File: src/rtl/uart_receiver.sv
// uart_receiver: UART receive path with a 2-flop input synchronizer and mid-bit sampling.
// 8N1 by default; define UART_RX_PARITY_EN for 8E1 frames with parity_err reporting.
module uart_receiver #(
    parameter int CLKS_PER_BIT = 868
) (
    input  logic       clk,
    input  logic       rst_n,
    input  logic       rx,
    output logic [7:0] data,
    output logic       valid,
    output logic       busy,
    output logic       frame_err,
    output logic       parity_err
);
    localparam int CNT_W = $clog2(CLKS_PER_BIT);
    localparam logic [CNT_W-1:0] HALF_LAST = CNT_W'(CLKS_PER_BIT / 2 - 1);
    localparam logic [CNT_W-1:0] BIT_LAST  = CNT_W'(CLKS_PER_BIT - 1);
    localparam logic [CNT_W-1:0] CNT_ONE   = CNT_W'(1);

    typedef enum logic [2:0] {
        IDLE,
        START,
        DATA,
`ifdef UART_RX_PARITY_EN
        PARITY,
`endif
        STOP,
        WAIT_HIGH
    } state_t;

    state_t           state, state_n;
    logic             rx_p0, rx_s;
    logic [CNT_W-1:0] cnt, cnt_n;
    logic [2:0]       bit_cnt, bit_cnt_n;
    logic [7:0]       shift, shift_n;
    logic [7:0]       data_n;
    logic             valid_n, frame_err_n, parity_err_n;
    logic             par_bad;

    always_ff @(posedge clk) begin
        if (!rst_n) begin
            rx_p0      <= 1'b1;
            rx_s       <= 1'b1;
            state      <= IDLE;
            cnt        <= '0;
            bit_cnt    <= '0;
            shift      <= '0;
            data       <= '0;
            valid      <= 1'b0;
            frame_err  <= 1'b0;
            parity_err <= 1'b0;
        end else begin
            rx_p0      <= rx;
            rx_s       <= rx_p0;
            state      <= state_n;
            cnt        <= cnt_n;
            bit_cnt    <= bit_cnt_n;
            shift      <= shift_n;
            data       <= data_n;
            valid      <= valid_n;
            frame_err  <= frame_err_n;
            parity_err <= parity_err_n;
        end
    end

`ifdef UART_RX_PARITY_EN
    logic par_err_q, par_err_n;

    always_ff @(posedge clk) begin
        if (!rst_n) begin
            par_err_q <= 1'b0;
        end else begin
            par_err_q <= par_err_n;
        end
    end

    assign par_bad = par_err_q;
`else
    assign par_bad = 1'b0;
`endif

    assign busy = (state != IDLE);

    always_comb begin
        state_n      = state;
        cnt_n        = cnt + CNT_ONE;
        bit_cnt_n    = bit_cnt;
        shift_n      = shift;
        data_n       = data;
        valid_n      = 1'b0;
        frame_err_n  = 1'b0;
        parity_err_n = 1'b0;
`ifdef UART_RX_PARITY_EN
        par_err_n    = par_err_q;
`endif
        case (state)
            IDLE: begin
                cnt_n = '0;
                if (!rx_s) begin
                    state_n   = START;
                    bit_cnt_n = '0;
                end
            end
            // Half a bit into the start bit; a high line here was only a glitch.
            START: begin
                if (cnt == HALF_LAST) begin
                    cnt_n   = '0;
                    state_n = rx_s ? IDLE : DATA;
                end
            end
            DATA: begin
                if (cnt == BIT_LAST) begin
                    cnt_n     = '0;
                    shift_n   = {rx_s, shift[7:1]};
                    bit_cnt_n = bit_cnt + 3'd1;
                    if (bit_cnt == 3'd7) begin
`ifdef UART_RX_PARITY_EN
                        state_n = PARITY;
`else
                        state_n = STOP;
`endif
                    end
                end
            end
`ifdef UART_RX_PARITY_EN
            PARITY: begin
                if (cnt == BIT_LAST) begin
                    cnt_n     = '0;
                    par_err_n = rx_s ^ (^shift);
                    state_n   = STOP;
                end
            end
`endif
            // Leaving at mid-stop-bit gives half a bit of margin for a back-to-back start.
            STOP: begin
                if (cnt == BIT_LAST) begin
                    cnt_n = '0;
                    if (rx_s) begin
                        state_n = IDLE;
                        if (par_bad) begin
                            parity_err_n = 1'b1;
                        end else begin
                            valid_n = 1'b1;
                            data_n  = shift;
                        end
                    end else begin
                        state_n      = WAIT_HIGH;
                        frame_err_n  = 1'b1;
                        parity_err_n = par_bad;
                    end
                end
            end
            WAIT_HIGH: begin
                cnt_n = '0;
                if (rx_s) begin
                    state_n = IDLE;
                end
            end
            default: begin
                cnt_n   = '0;
                state_n = IDLE;
            end
        endcase
    end

endmodule

File: config.mk
export PLATFORM = asap7
export DESIGN_NAME = uart_receiver
export DESIGN_NICKNAME = d
export VERILOG_FILES = /design/src/rtl/uart_receiver.sv
export SDC_FILE = /design/constraint.sdc
export NUM_CORES = 1
export LEC_CHECK = 0
export ABC_AREA = 1
export ABC_CLOCK_PERIOD_IN_PS = 340
export BUFFER_PORTS_ARGS = -buffer_cell BUFx2_ASAP7_75t_R
export CORE_MARGIN = 1.5
export CORE_UTILIZATION = 50
export CORNER = WC
export CTS_CLUSTER_SIZE = 30
export DETAILED_ROUTE_END_ITERATION = 12
export PLACE_DENSITY = 0.73
export SETUP_SLACK_MARGIN = 20.0
export SKIP_CTS_REPAIR_TIMING = 1
export SLEW_MARGIN = 20
export SYNTH_ARGS = -nofsm -noshare
export SYNTH_HDL_FRONTEND = slang
export SYNTH_SLANG_ARGS = --single-unit
File: constraint.sdc
# times in ps, capacitances in fF
create_clock -name clk -period 340 [get_ports clk]
set_input_delay 68 -clock clk [delete_from_list [all_inputs] [get_ports clk]]
set_output_delay 68 -clock clk [all_outputs]
set_load 1 [all_outputs]
======== Word-level counts from Yosys, hierarchy flattened ========
Cells that the tools add are included.
cells by class
  mux-type cells .......................... 17
  order comparisons ....................... 0
  bitwise gates (word level) .............. 0
  add/subtract/negate cells ............... 2
  multipliers ............................. 0
  reduce and logical (&&, ||, !) cells .... 9
  shift-type cells ........................ 0
  divide/modulo/power cells ............... 0
  eq/ne operators ......................... 13
operators by type and width
  kind                     number
  $mux W3                  9
  $mux W10                 2
  $pmux W10 S2             1
  $pmux W3 S5              1
  $ne A2 B2 Y1 const B     6
  $add A10 B1 Y10 const B  1
  $eq A10 B10 Y1 const B   1
  $eq A10 B9 Y1 const B    1
  $reduce_and A3 Y1        3
  $eq A3 B2 Y1 const B     2
  $eq A3 B3 Y1 const B     2
  $pmux W3 S2              1
  $reduce_and A6 Y1        1
  $add A3 B1 Y3 const B    1
  $eq A3 B1 Y1 const B     1
  $logic_not A3 Y1         1
  $reduce_bool A3 Y1       1
  $mux W1                  2
  $mux W2                  1
  $reduce_and A2 Y1        1
  $reduce_bool A2 Y1       1
  $reduce_or A2 Y1         1
storage, ports and cells
  register bits after elaboration ......... 36
  word-level logic and storage cells ...... 50
  bits in writable memories ............... 0
  bits in latches ......................... 0
  input bits .............................. 3
  memory bits (read-only) ................. 0
  memories kept ........................... 0
  output and inout bits ................... 12

======== Longest topological paths before layout ========
Gate-level depths: netlist of run 1.
  word-level depth ........................ 4
  depth in mapped cells ................... 7
  gate-level depth less buffers ........... 7

======== Least setup slack after synthesis of run 1 ========
OpenSTA, ideal clock, no wires.
  path type ............................... reg2reg
  start point ............................. register state[1]
  end point ............................... register shift[1]
  period minus slack after synthesis ...... 351.2 ps
  setup slack ............................. -11.2 ps
  library setup time ...................... 28.3 ps
  stages on the path, launching flop included .. 7
  data arrival time ....................... 322.9 ps
  buffers on the path ..................... 1
  data required time ...................... 311.7 ps
  cells stage by stage .................... DFFHQNx1 INVx2 NAND3x2 NOR3x1 BUFx3 AOI21x1 OA21x2
between the ends
  longest elaborated chain between the ends .. 2
ends and longest elaborated chain
  item                                line  text
  start, declared                     31    state_t state, state_n;
  start signal, assigned              55    state <= state_n;
  $eq A3 B2 Y1                        96    case (state)
  $reduce_and A2 Y1 (no source line)  -
  end signal, assigned                58    shift <= shift_n;
  end, declared                       35    logic [7:0] shift, shift_n;
Every way passes these cells.
A chain may end at the register's enable or synchronous reset.

======== Worst setup path after layout of run 1 ========
  start point ............................. register state[0]
  end point ............................... output port busy
between the ends
  longest elaborated chain between the ends .. 1
ends and longest elaborated chain
  item                line  text
  $reduce_bool A3 Y1  82    assign busy = (state != IDLE);
  end, declared       11    output logic busy,
Every way passes these cells.

==> metrics, run 1 <==
Final Non-Filler Cells 334; Most Used Layer, Global Route M2; Final Hold Fails 0; startpoint type of the worst setup path flip-flop; critical path cell sequence INVx3, BUFx3, OR3x1, BUFx3; sequential share of power 0.444; ratio of cells with drive above 1 in the final layout 0.446; starting density of the core 0.513; wire per inst 1.29 um; CP Max Fanout 3; Die X 10.5 um; num rows 27; Cells after DPL 311; synth warn 1; All-Layer GR Usage 0.0501; routability cong. 0.515; Antenna Cells 0; Achievable Freq 2480 MHz; sequential share of the synthesized area 0.377; crit path time final 403 ps; Slowest Stage Delay on Critical Path 110 ps; first-pass GRT wire length 717 um; Pre-Repair DR Iteration Count 3; most frequent CP cell BUFx3; failing checks negative setup slack; top-area cell type share of the netlist area 0.377; cell count after synthesis 210; final core utilization 0.655; Peak supply drop 1680 uV; synthesized area 27.9 um^2; Post-synth top cells DFFHQNx1, INVx1, AOI21x1; vias in the first global route 1746; leakage power 485 nW; Placed Area 32.8 um^2; r2r worst-path depth 7; largest cells by area after synthesis DFFHQNx1, AOI21x1, OAI21x1; Via Count 1836; CP required 272 ps; hold depth 2; Final WS setup -63.1 ps; Worst-path clk slew 56 ps; Sw Ratio 0.303; fin crit share 1.19; Core Region 54.3 um^2; WP data arrival 335 ps; H-tree depth 2; Final HPWL DP 324 um; Vias/cell 5.50; synth unique cells 33; M4 Track Usage GR 0.0183; fin. max-slew vios 0; DRC errors left 0; CTS sink cnt 36; Clock Latency Late Sink 80 ps; kind of critical path reg2out; Max-Cap Viols 0; Power Dens Cells 6770 nW/um^2; GRT overflow 0; Synth Area per Inst 0.133 um^2; cell taking the most area after synthesis DFFHQNx1; Post-synth ARST share 0; clk_skew 7.32 ps; total chip power 241 uW; count leader, synth DFFHQNx1; slowest stage cell, crit path DFFHQNx1; outcome finished, violations left; synthesis-to-finish area growth 27.7%; Max Root-Sink Buffers 2; fill count 289; Non-Filler Cell Area, Final 35.6 um^2; die height 10.5 um; FF+latch count, synth 36; Top FF cell, synth DFFHQNx1; M2 usage 0.103; GR Util M3 0.103; combinational power share 0.275; nets 282; Port Buffers 13; total CTS buffers 5; clock share of power 0.281; largest net degree at the start of global routing 17; setup TNS -355 ps; Setup violations, final 29; Worst Tran Pin Value 128 ps; die area 110 um^2; RSZ-0062 raised after global routing yes; hold slack 17.0 ps; CTS tree built; CP Capture Type output port; Worst slew margin 0.601; ANT nets after route 0; I/O pins 15; initial DRC count 22; HP Class in2reg; pre-CTS setup slack -8.23 ps; Pint 167 uW; CTS root buf BUFx2; final WL 430 um; Mapped Nets 213; NetSw 73.0 uW
-- path summary, 6_finish.rpt --
kind,endpoint,start,slack (ps)
hold reg to reg,rx_s,rx_p0,62
hold / removal,rx_p0,rx,17
setup / recovery,busy,state[0],-63
setup reg to reg,cnt[2],state[1],-21
-- kinds of logic after synthesis --
kind of cell,after synthesis,synth area share
other,1,0.00157
AOI/OAI and AO/OA,44,0.182
buffers and inverters,42,0.0879
xor gates and xnor gates,8,0.0460
and+or+nand+nor,79,0.306
DFF,36,0.377
-- area by class of cell --
cell class	instances	area, um^2	share of cell area
repair buffers	70	5.53	0.155
well taps	54	1.57	0.0442
multi-input cells	132	15.6	0.437
clock buffers	7	0.773	0.0217
tie cells	1	0.0437	0.00123
clock inverters	1	0.102	0.00287
flip-flops and latches	36	10.5	0.295
inverters	33	1.53	0.0430
-- worst max-delay path, delay by kind of cell, from the launching register on --
kind	cells	cell delay (ps)
DFF	1	110
buffers and inverters	3	86
and+or+nand+nor	1	58
-- power by group through the flow --
stage | logic [mW] | registers, mW | clock network (mW)
3_5_place_dp | 0.0629 | 0.112 | 0
5_1_grt | 0.0695 | 0.107 | 0.0712
3_3_place_gp | 0.0626 | 0.112 | 0
6_report | 0.0662 | 0.107 | 0.0678
2_1_floorplan | 0.0470 | 0.114 | 0
4_1_cts | 0.0631 | 0.108 | 0.0691
-- layer usage --
metal / vias up / wire, um
M6: 0 / 0
M5: 0 / 9
M7: - / 0
M1: 796 / -
M4: 15 / 17
M2: 984 / 185
M3: 41 / 217
-- flip-flops by register name, indices dropped and copies added, names as in the netlist --
| register | flops |
|---|---|
| valid | 1 |
| rx_p0 | 1 |
| shift | 8 |
| frame_err | 1 |
| bit_cnt | 3 |
| data | 8 |
| state | 3 |
| rx_s | 1 |
| cnt | 10 |
-- placed cells by master, fill, tap and decap left out, drive strengths merged --
cell / n
INV: 34
AND4: 2
AOI21: 20
OA21: 4
AOI211: 1
XNOR2: 3
OAI21: 15
BUF: 77
AND2: 7
OR2: 9
NAND3: 6
AO21: 3
NOR3: 5
OAI22: 1
XOR2: 5
OR3: 4
DFFHQN: 36
AND3: 10
TIELO: 1
NOR2: 22
NAND2: 15
No activity file was read; power rests on OpenSTA's default activity.
==> run 2: changes to the inputs <==
--- a/config.mk
+++ b/config.mk
@@ -6,14 +6,15 @@
 export NUM_CORES = 1
 export LEC_CHECK = 0
 export ABC_AREA = 1
-export ABC_CLOCK_PERIOD_IN_PS = 340
+export ABC_CLOCK_PERIOD_IN_PS = 444
 export BUFFER_PORTS_ARGS = -buffer_cell BUFx2_ASAP7_75t_R
 export CORE_MARGIN = 1.5
 export CORE_UTILIZATION = 50
 export CORNER = WC
+export CTS_CLUSTER_DIAMETER = 8
 export CTS_CLUSTER_SIZE = 30
 export DETAILED_ROUTE_END_ITERATION = 12
-export PLACE_DENSITY = 0.73
+export PLACE_DENSITY = 0.7
 export SETUP_SLACK_MARGIN = 20.0
 export SKIP_CTS_REPAIR_TIMING = 1
 export SLEW_MARGIN = 20
==> constraint.sdc (replaced) <==
# times in ps, capacitances in fF
create_clock -name clk -period 444 [get_ports clk]
set_input_delay 88.8 -clock clk [delete_from_list [all_inputs] [get_ports clk]]
set_output_delay 88.8 -clock clk [all_outputs]
set_load 1 [all_outputs]
==> run 2 against run 1 <==
  * The run now ends clean
  * Final area shrank 11%
  * Via count is 12% lower
  * Hold slack improved by 23 ps
  * Sequential power is 22% lower
  * Critical path type unchanged
  * Largest cell class unchanged
==> metrics, run 2 (synthesis results as in run 1) <==
Port Buffers 13 (unchanged); Worst-path clk slew 56 ps (about the same); FF-to-FF setup slack 40 ps (+61 ps); Antenna Cells 0 (unchanged); most common cell after layout, fill and taps aside DFFHQNx1; ratio of cells with drive above 1 in the final layout 0.316 (-0.130); CTS root buf BUFx2; Worst slew margin 0.388 (-0.213); first-pass GRT wire length 654 um (-8.8%); Most Used Layer, Global Route M2; largest net degree at the start of global routing 17 (unchanged); Power Dens Cells 5930 nW/um^2 (-12%); Setup violations, final 0 (-100%); fin. max-slew vios 0 (unchanged); r2r worst-path depth 6 (-1); M2 usage 0.0998 (-0.00332); pre-CTS setup slack 39.8 ps (+48.0 ps); die height 10.5 um (unchanged); startpoint type of the worst setup path flip-flop; Cells after DPL 276 (-11%); setup TNS 0 ps (+355 ps); DRC errors left 0 (unchanged); initial DRC count 14 (-36%); M4 Track Usage GR 0.0146 (-0.00365); vias in the first global route 1510 (-14%); H-tree depth 2 (unchanged); clk_skew 8.54 ps (+1.23 ps); final core utilization 0.581 (-0.0741); num rows 27 (unchanged); Clock Latency Late Sink 80 ps (about the same); GRT overflow 0 (unchanged); storage element area 10.5 um^2 (+0.14%); fill count 302 (+4.5%); die area 110 um^2 (unchanged); Die X 10.5 um (unchanged); synthesis-to-finish area growth 13.3%; Worst Tran Pin Value 196 ps (+68.3 ps); CP Capture Type output port; Placed Area 30.1 um^2 (-8.3%); CP required 355 ps (+83 ps); hold slack 39.5 ps (+22.5 ps); RSZ-0062 raised after global routing yes; WP data arrival 324 ps (-11 ps); Final Non-Filler Cells 288 (-14%); Final WS setup 30.7 ps (+93.8 ps); Top Registers cnt (10), data (8), shift (8); CTS tree built; outcome finished, final reports clean; starting density of the core 0.513 (unchanged); All-Layer GR Usage 0.0455 (-0.00458); Non-Filler Cell Area, Final 31.6 um^2 (-11%); Max-Cap Viols 0 (unchanged); crit path time final 413 ps; Core Region 54.3 um^2 (unchanged); nets 236 (-16%); Vias/cell 5.61 (+2.1%); Peak supply drop 1890 uV (+12%); Final HPWL DP 292 um (-9.9%); total CTS buffers 5 (unchanged); max FFs per register 10 (unchanged); GR Util M3 0.0897 (-0.0132); wire per inst 1.34 um (+4.4%); final WL 387 um (-10%); leakage power 390 nW (-20%); routability cong. 0.485 (-5.8%); kind of critical path reg2out; Largest Register cnt; Via Count 1616 (-12%); ANT nets after route 0 (unchanged); commonest non-fill, non-tap cells in the layout DFFHQNx1, INVx1, BUFx2; Pre-Repair DR Iteration Count 3 (unchanged); CTS sink cnt 36 (unchanged); HP Class in2reg; Final Hold Fails 0 (unchanged); multi-input combinational cell area 15.0 um^2 (-3.5%); CP Max Fanout 5 (+2); Max Root-Sink Buffers 2 (unchanged); fin crit share 0.931; Achievable Freq 2420 MHz; hold depth 2 (unchanged); I/O pins 15 (unchanged); total chip power 187 uW (-22%)
==> run 2: cell count changes in the layout (fill, tap and decap cells not counted), sizes merged <==
| cell | before | now |
|---|---|---|
| BUF | 77 | 32 |
| NAND2 | 15 | 14 |
==> run 2: final timing paths <==
| kind | start | end |
|---|---|---|
| worst max-delay path | state[2] | busy |
| worst min register to register | rx_p0 | rx_s |
| worst max register to register | state[0] | cnt[1] |
| worst min-delay path | rx | rx_p0 |
==> run 2: worst max-delay path: stages, from the launching register on <==
cell and delay (ps):
DFFHQNx2 116, INVx2 27, OR3x1 62, BUFx2 39
==> run 2: power breakdown <==
group	internal [mW]	total, mW	switching (mW)
Combinational	0.0181	0.0421	0.0237
Sequential	0.0796	0.0836	0.00384
Clock	0.0348	0.0616	0.0267
Total	0.133	0.187	0.0543
==> run 2: final cells by class <==
cell class,count,area share
Clock buffer,7,0.0319
Clock inverter,1,0.00231
Inverter,33,0.0480
Multi-Input combinational cell,131,0.476
Sequential cell,36,0.333
Tap cell,54,0.0499
Tie cell,1,0.00139
Timing Repair Buffer,25,0.0582
==> run 2: metal layers <==
metal | part of all wire | wire length [um]
M2 | 0.43 | 167
M3 | 0.50 | 192
M4 | 0.041 | 16
M5 | 0.028 | 11
M6 | 0 | 0
M7 | 0 | 0
==> run 3: changes to the inputs <==
--- a/config.mk
+++ b/config.mk
@@ -11,6 +11,7 @@
 export CORE_MARGIN = 1.5
 export CORE_UTILIZATION = 50
 export CORNER = WC
+export CTS_BUF_LIST = BUFx4_ASAP7_75t_R
 export CTS_CLUSTER_DIAMETER = 8
 export CTS_CLUSTER_SIZE = 30
 export DETAILED_ROUTE_END_ITERATION = 12
==> run 3 against run 2 <==
  * Sequential power grew 0.8%
  * Power down 9.1%
  * Combinational power decreased by 3%
  * Critical endpoint unchanged
  * Highest routed layer unchanged
==> metrics, run 3 (synthesis results as in run 1) <==
synthesis-to-finish area growth 11.6%; Achievable Freq 2420 MHz (-0.14%); first-pass GRT wire length 653 um (-0.15%); Power Dens Cells 5470 nW/um^2 (-7.7%); num rows 27 (unchanged); fin. max-slew vios 0 (unchanged); HP Start rx; total CTS buffers 5 (unchanged); CP Capture Type output port; Clock Latency Late Sink 81 ps (+2 ps); commonest non-fill, non-tap cells in the layout DFFHQNx1, INVx1, BUFx2; CTS root buf BUFx4; M4 WL post-DR 16 um (unchanged); wire per inst 1.36 um (+1.1%); Top Registers cnt (10), data (8), shift (8); Worst slew margin 0.385 (-0.00234); fin crit share 0.932 (+0.00130); Via Count 1629 (+0.80%); hold depth 2 (unchanged); GRT overflow 0 (unchanged); leakage power 383 nW (-1.7%); max FFs per register 10 (unchanged); WP data arrival 325 ps (about the same); routed length on M2 170 um (+1.8%); HP Class in2reg; die height 10.5 um (unchanged); most common cell after layout, fill and taps aside DFFHQNx1; Final HPWL DP 292 um (unchanged); die area 110 um^2 (unchanged); final WL 390 um (+0.78%); CP required 355 ps (about the same); WP depth 3 (unchanged); outcome finished, final reports clean; Die X 10.5 um (unchanged); worst reg2reg startpoint cnt[1]; Vias/cell 5.68 (+1.2%); Max Root-Sink Buffers 2 (unchanged); pre-CTS setup slack 39.8 ps (unchanged); initial DRC count 13 (-1); Peak supply drop 1910 uV (+0.76%); RSZ-0062 raised after global routing no; largest net degree at the start of global routing 17 (unchanged); slowest stage cell, crit path DFFHQNx2; H-tree depth 2 (unchanged); Slowest Stage Delay on Critical Path 115 ps (about the same); routability cong. 0.485 (unchanged); Antenna Cells 0 (unchanged); FF-to-FF setup slack 39 ps (about the same); Worst Tran Pin Value 197 ps (+0.750 ps); Max-Cap Viols 0 (unchanged); kind of critical path reg2out; Setup violations, final 0 (unchanged); startpoint type of the worst setup path flip-flop; Pre-Repair DR Iteration Count 3 (unchanged); Largest Register cnt; final core utilization 0.572 (-0.00886); I/O pins 15 (unchanged); CTS tree built; All-Layer GR Usage 0.0455 (-0.0000640); crit path time final 414 ps (+0.576 ps); critical path cell sequence INVx2, OR3x1, BUFx2; Port Buffers 13 (unchanged); fill count 307 (+1.7%); DRC errors left 0 (unchanged); vias in the first global route 1510 (unchanged); Worst-path clk slew 35 ps (-22 ps); ANT nets after route 0 (unchanged); CP top delay family flip-flops; clk_skew 5.65 ps (-2.89 ps); starting density of the core 0.513 (unchanged); Core Region 54.3 um^2 (unchanged); ratio of cells with drive above 1 in the final layout 0.309 (-0.00723); CP Max Fanout 6 (+1); sum of buffers and inverters on the critical path 2 (unchanged); Final WS setup 30.2 ps (-0.576 ps); reg2reg end shift[4]; nets 235 (-0.42%); Hold Path End rx_p0; Final Hold Fails 0 (unchanged); setup TNS 0 ps (unchanged); CTS sink cnt 36 (unchanged); M3 WL post-DR 192 um (unchanged); r2r worst-path depth 6 (unchanged)
run 3: how the worst max path moves through the flow:
stage | slack [ps] | startpoint | end
5_1_grt | 21 | state[2] | busy
3_5_place_dp | 40 | cnt[1] | shift[4]
2_1_floorplan | 93 | state[1] | shift[1]
4_1_cts | 13 | state[2] | busy
3_3_place_gp | 46 | cnt[1] | shift[7]
6_report | 30 | state[2] | busy
run 3: per-stage QoR:
step                      hold slack (ps)  std cells  power (mW)  cell area [um^2]
final                                43.5        287       0.170              31.1
after global routing                 40.3        287       0.175              31.1
after CTS                            42.6        284       0.169              30.8
after detailed placement             68.9        276       0.126              30.1
after global placement               69.2        276       0.126              30.1
after floorplan                      67.4        210       0.123              27.9
run 3: power by group:
| group | total (mW) | internal, mW | switching, mW |
|---|---|---|---|
| Clock | 0.0452 | 0.0180 | 0.0271 |
| Sequential | 0.0843 | 0.0798 | 0.00433 |
| Combinational | 0.0407 | 0.0176 | 0.0229 |
| Total | 0.170 | 0.115 | 0.0543 |
run 3: cell type report:
class | instances | area (um^2) | share of cell area
tie cells | 1 | 0.0437 | 0.00141
clock buffers | 5 | 0.510 | 0.0164
repair buffers | 24 | 1.84 | 0.0591
flip-flops and latches | 36 | 10.5 | 0.338
multi-input cells | 131 | 14.9 | 0.479
inverters | 33 | 1.52 | 0.0488
well taps | 54 | 1.57 | 0.0506
clock inverters | 3 | 0.219 | 0.00703
run 3: worst reg2reg max path, delay by kind of cell, from the launching register on:
kind / cells / stage delay, ps
and+or+nand+nor: 3 / 148
DFF: 1 / 111
buffers and inverters: 1 / 79
AOI/OAI and AO/OA: 2 / 49
run 3: per-layer routing:
metal | track usage | up-vias | part of all wire
M6 | 0 | 0 | 0
M3 | 0.0903 | 34 | 0.49
M2 | 0.0989 | 877 | 0.44
M7 | 0 | - | 0
M4 | 0.0146 | 15 | 0.041
M5 | 0.0174 | 0 | 0.028
M1 | - | 703 | -
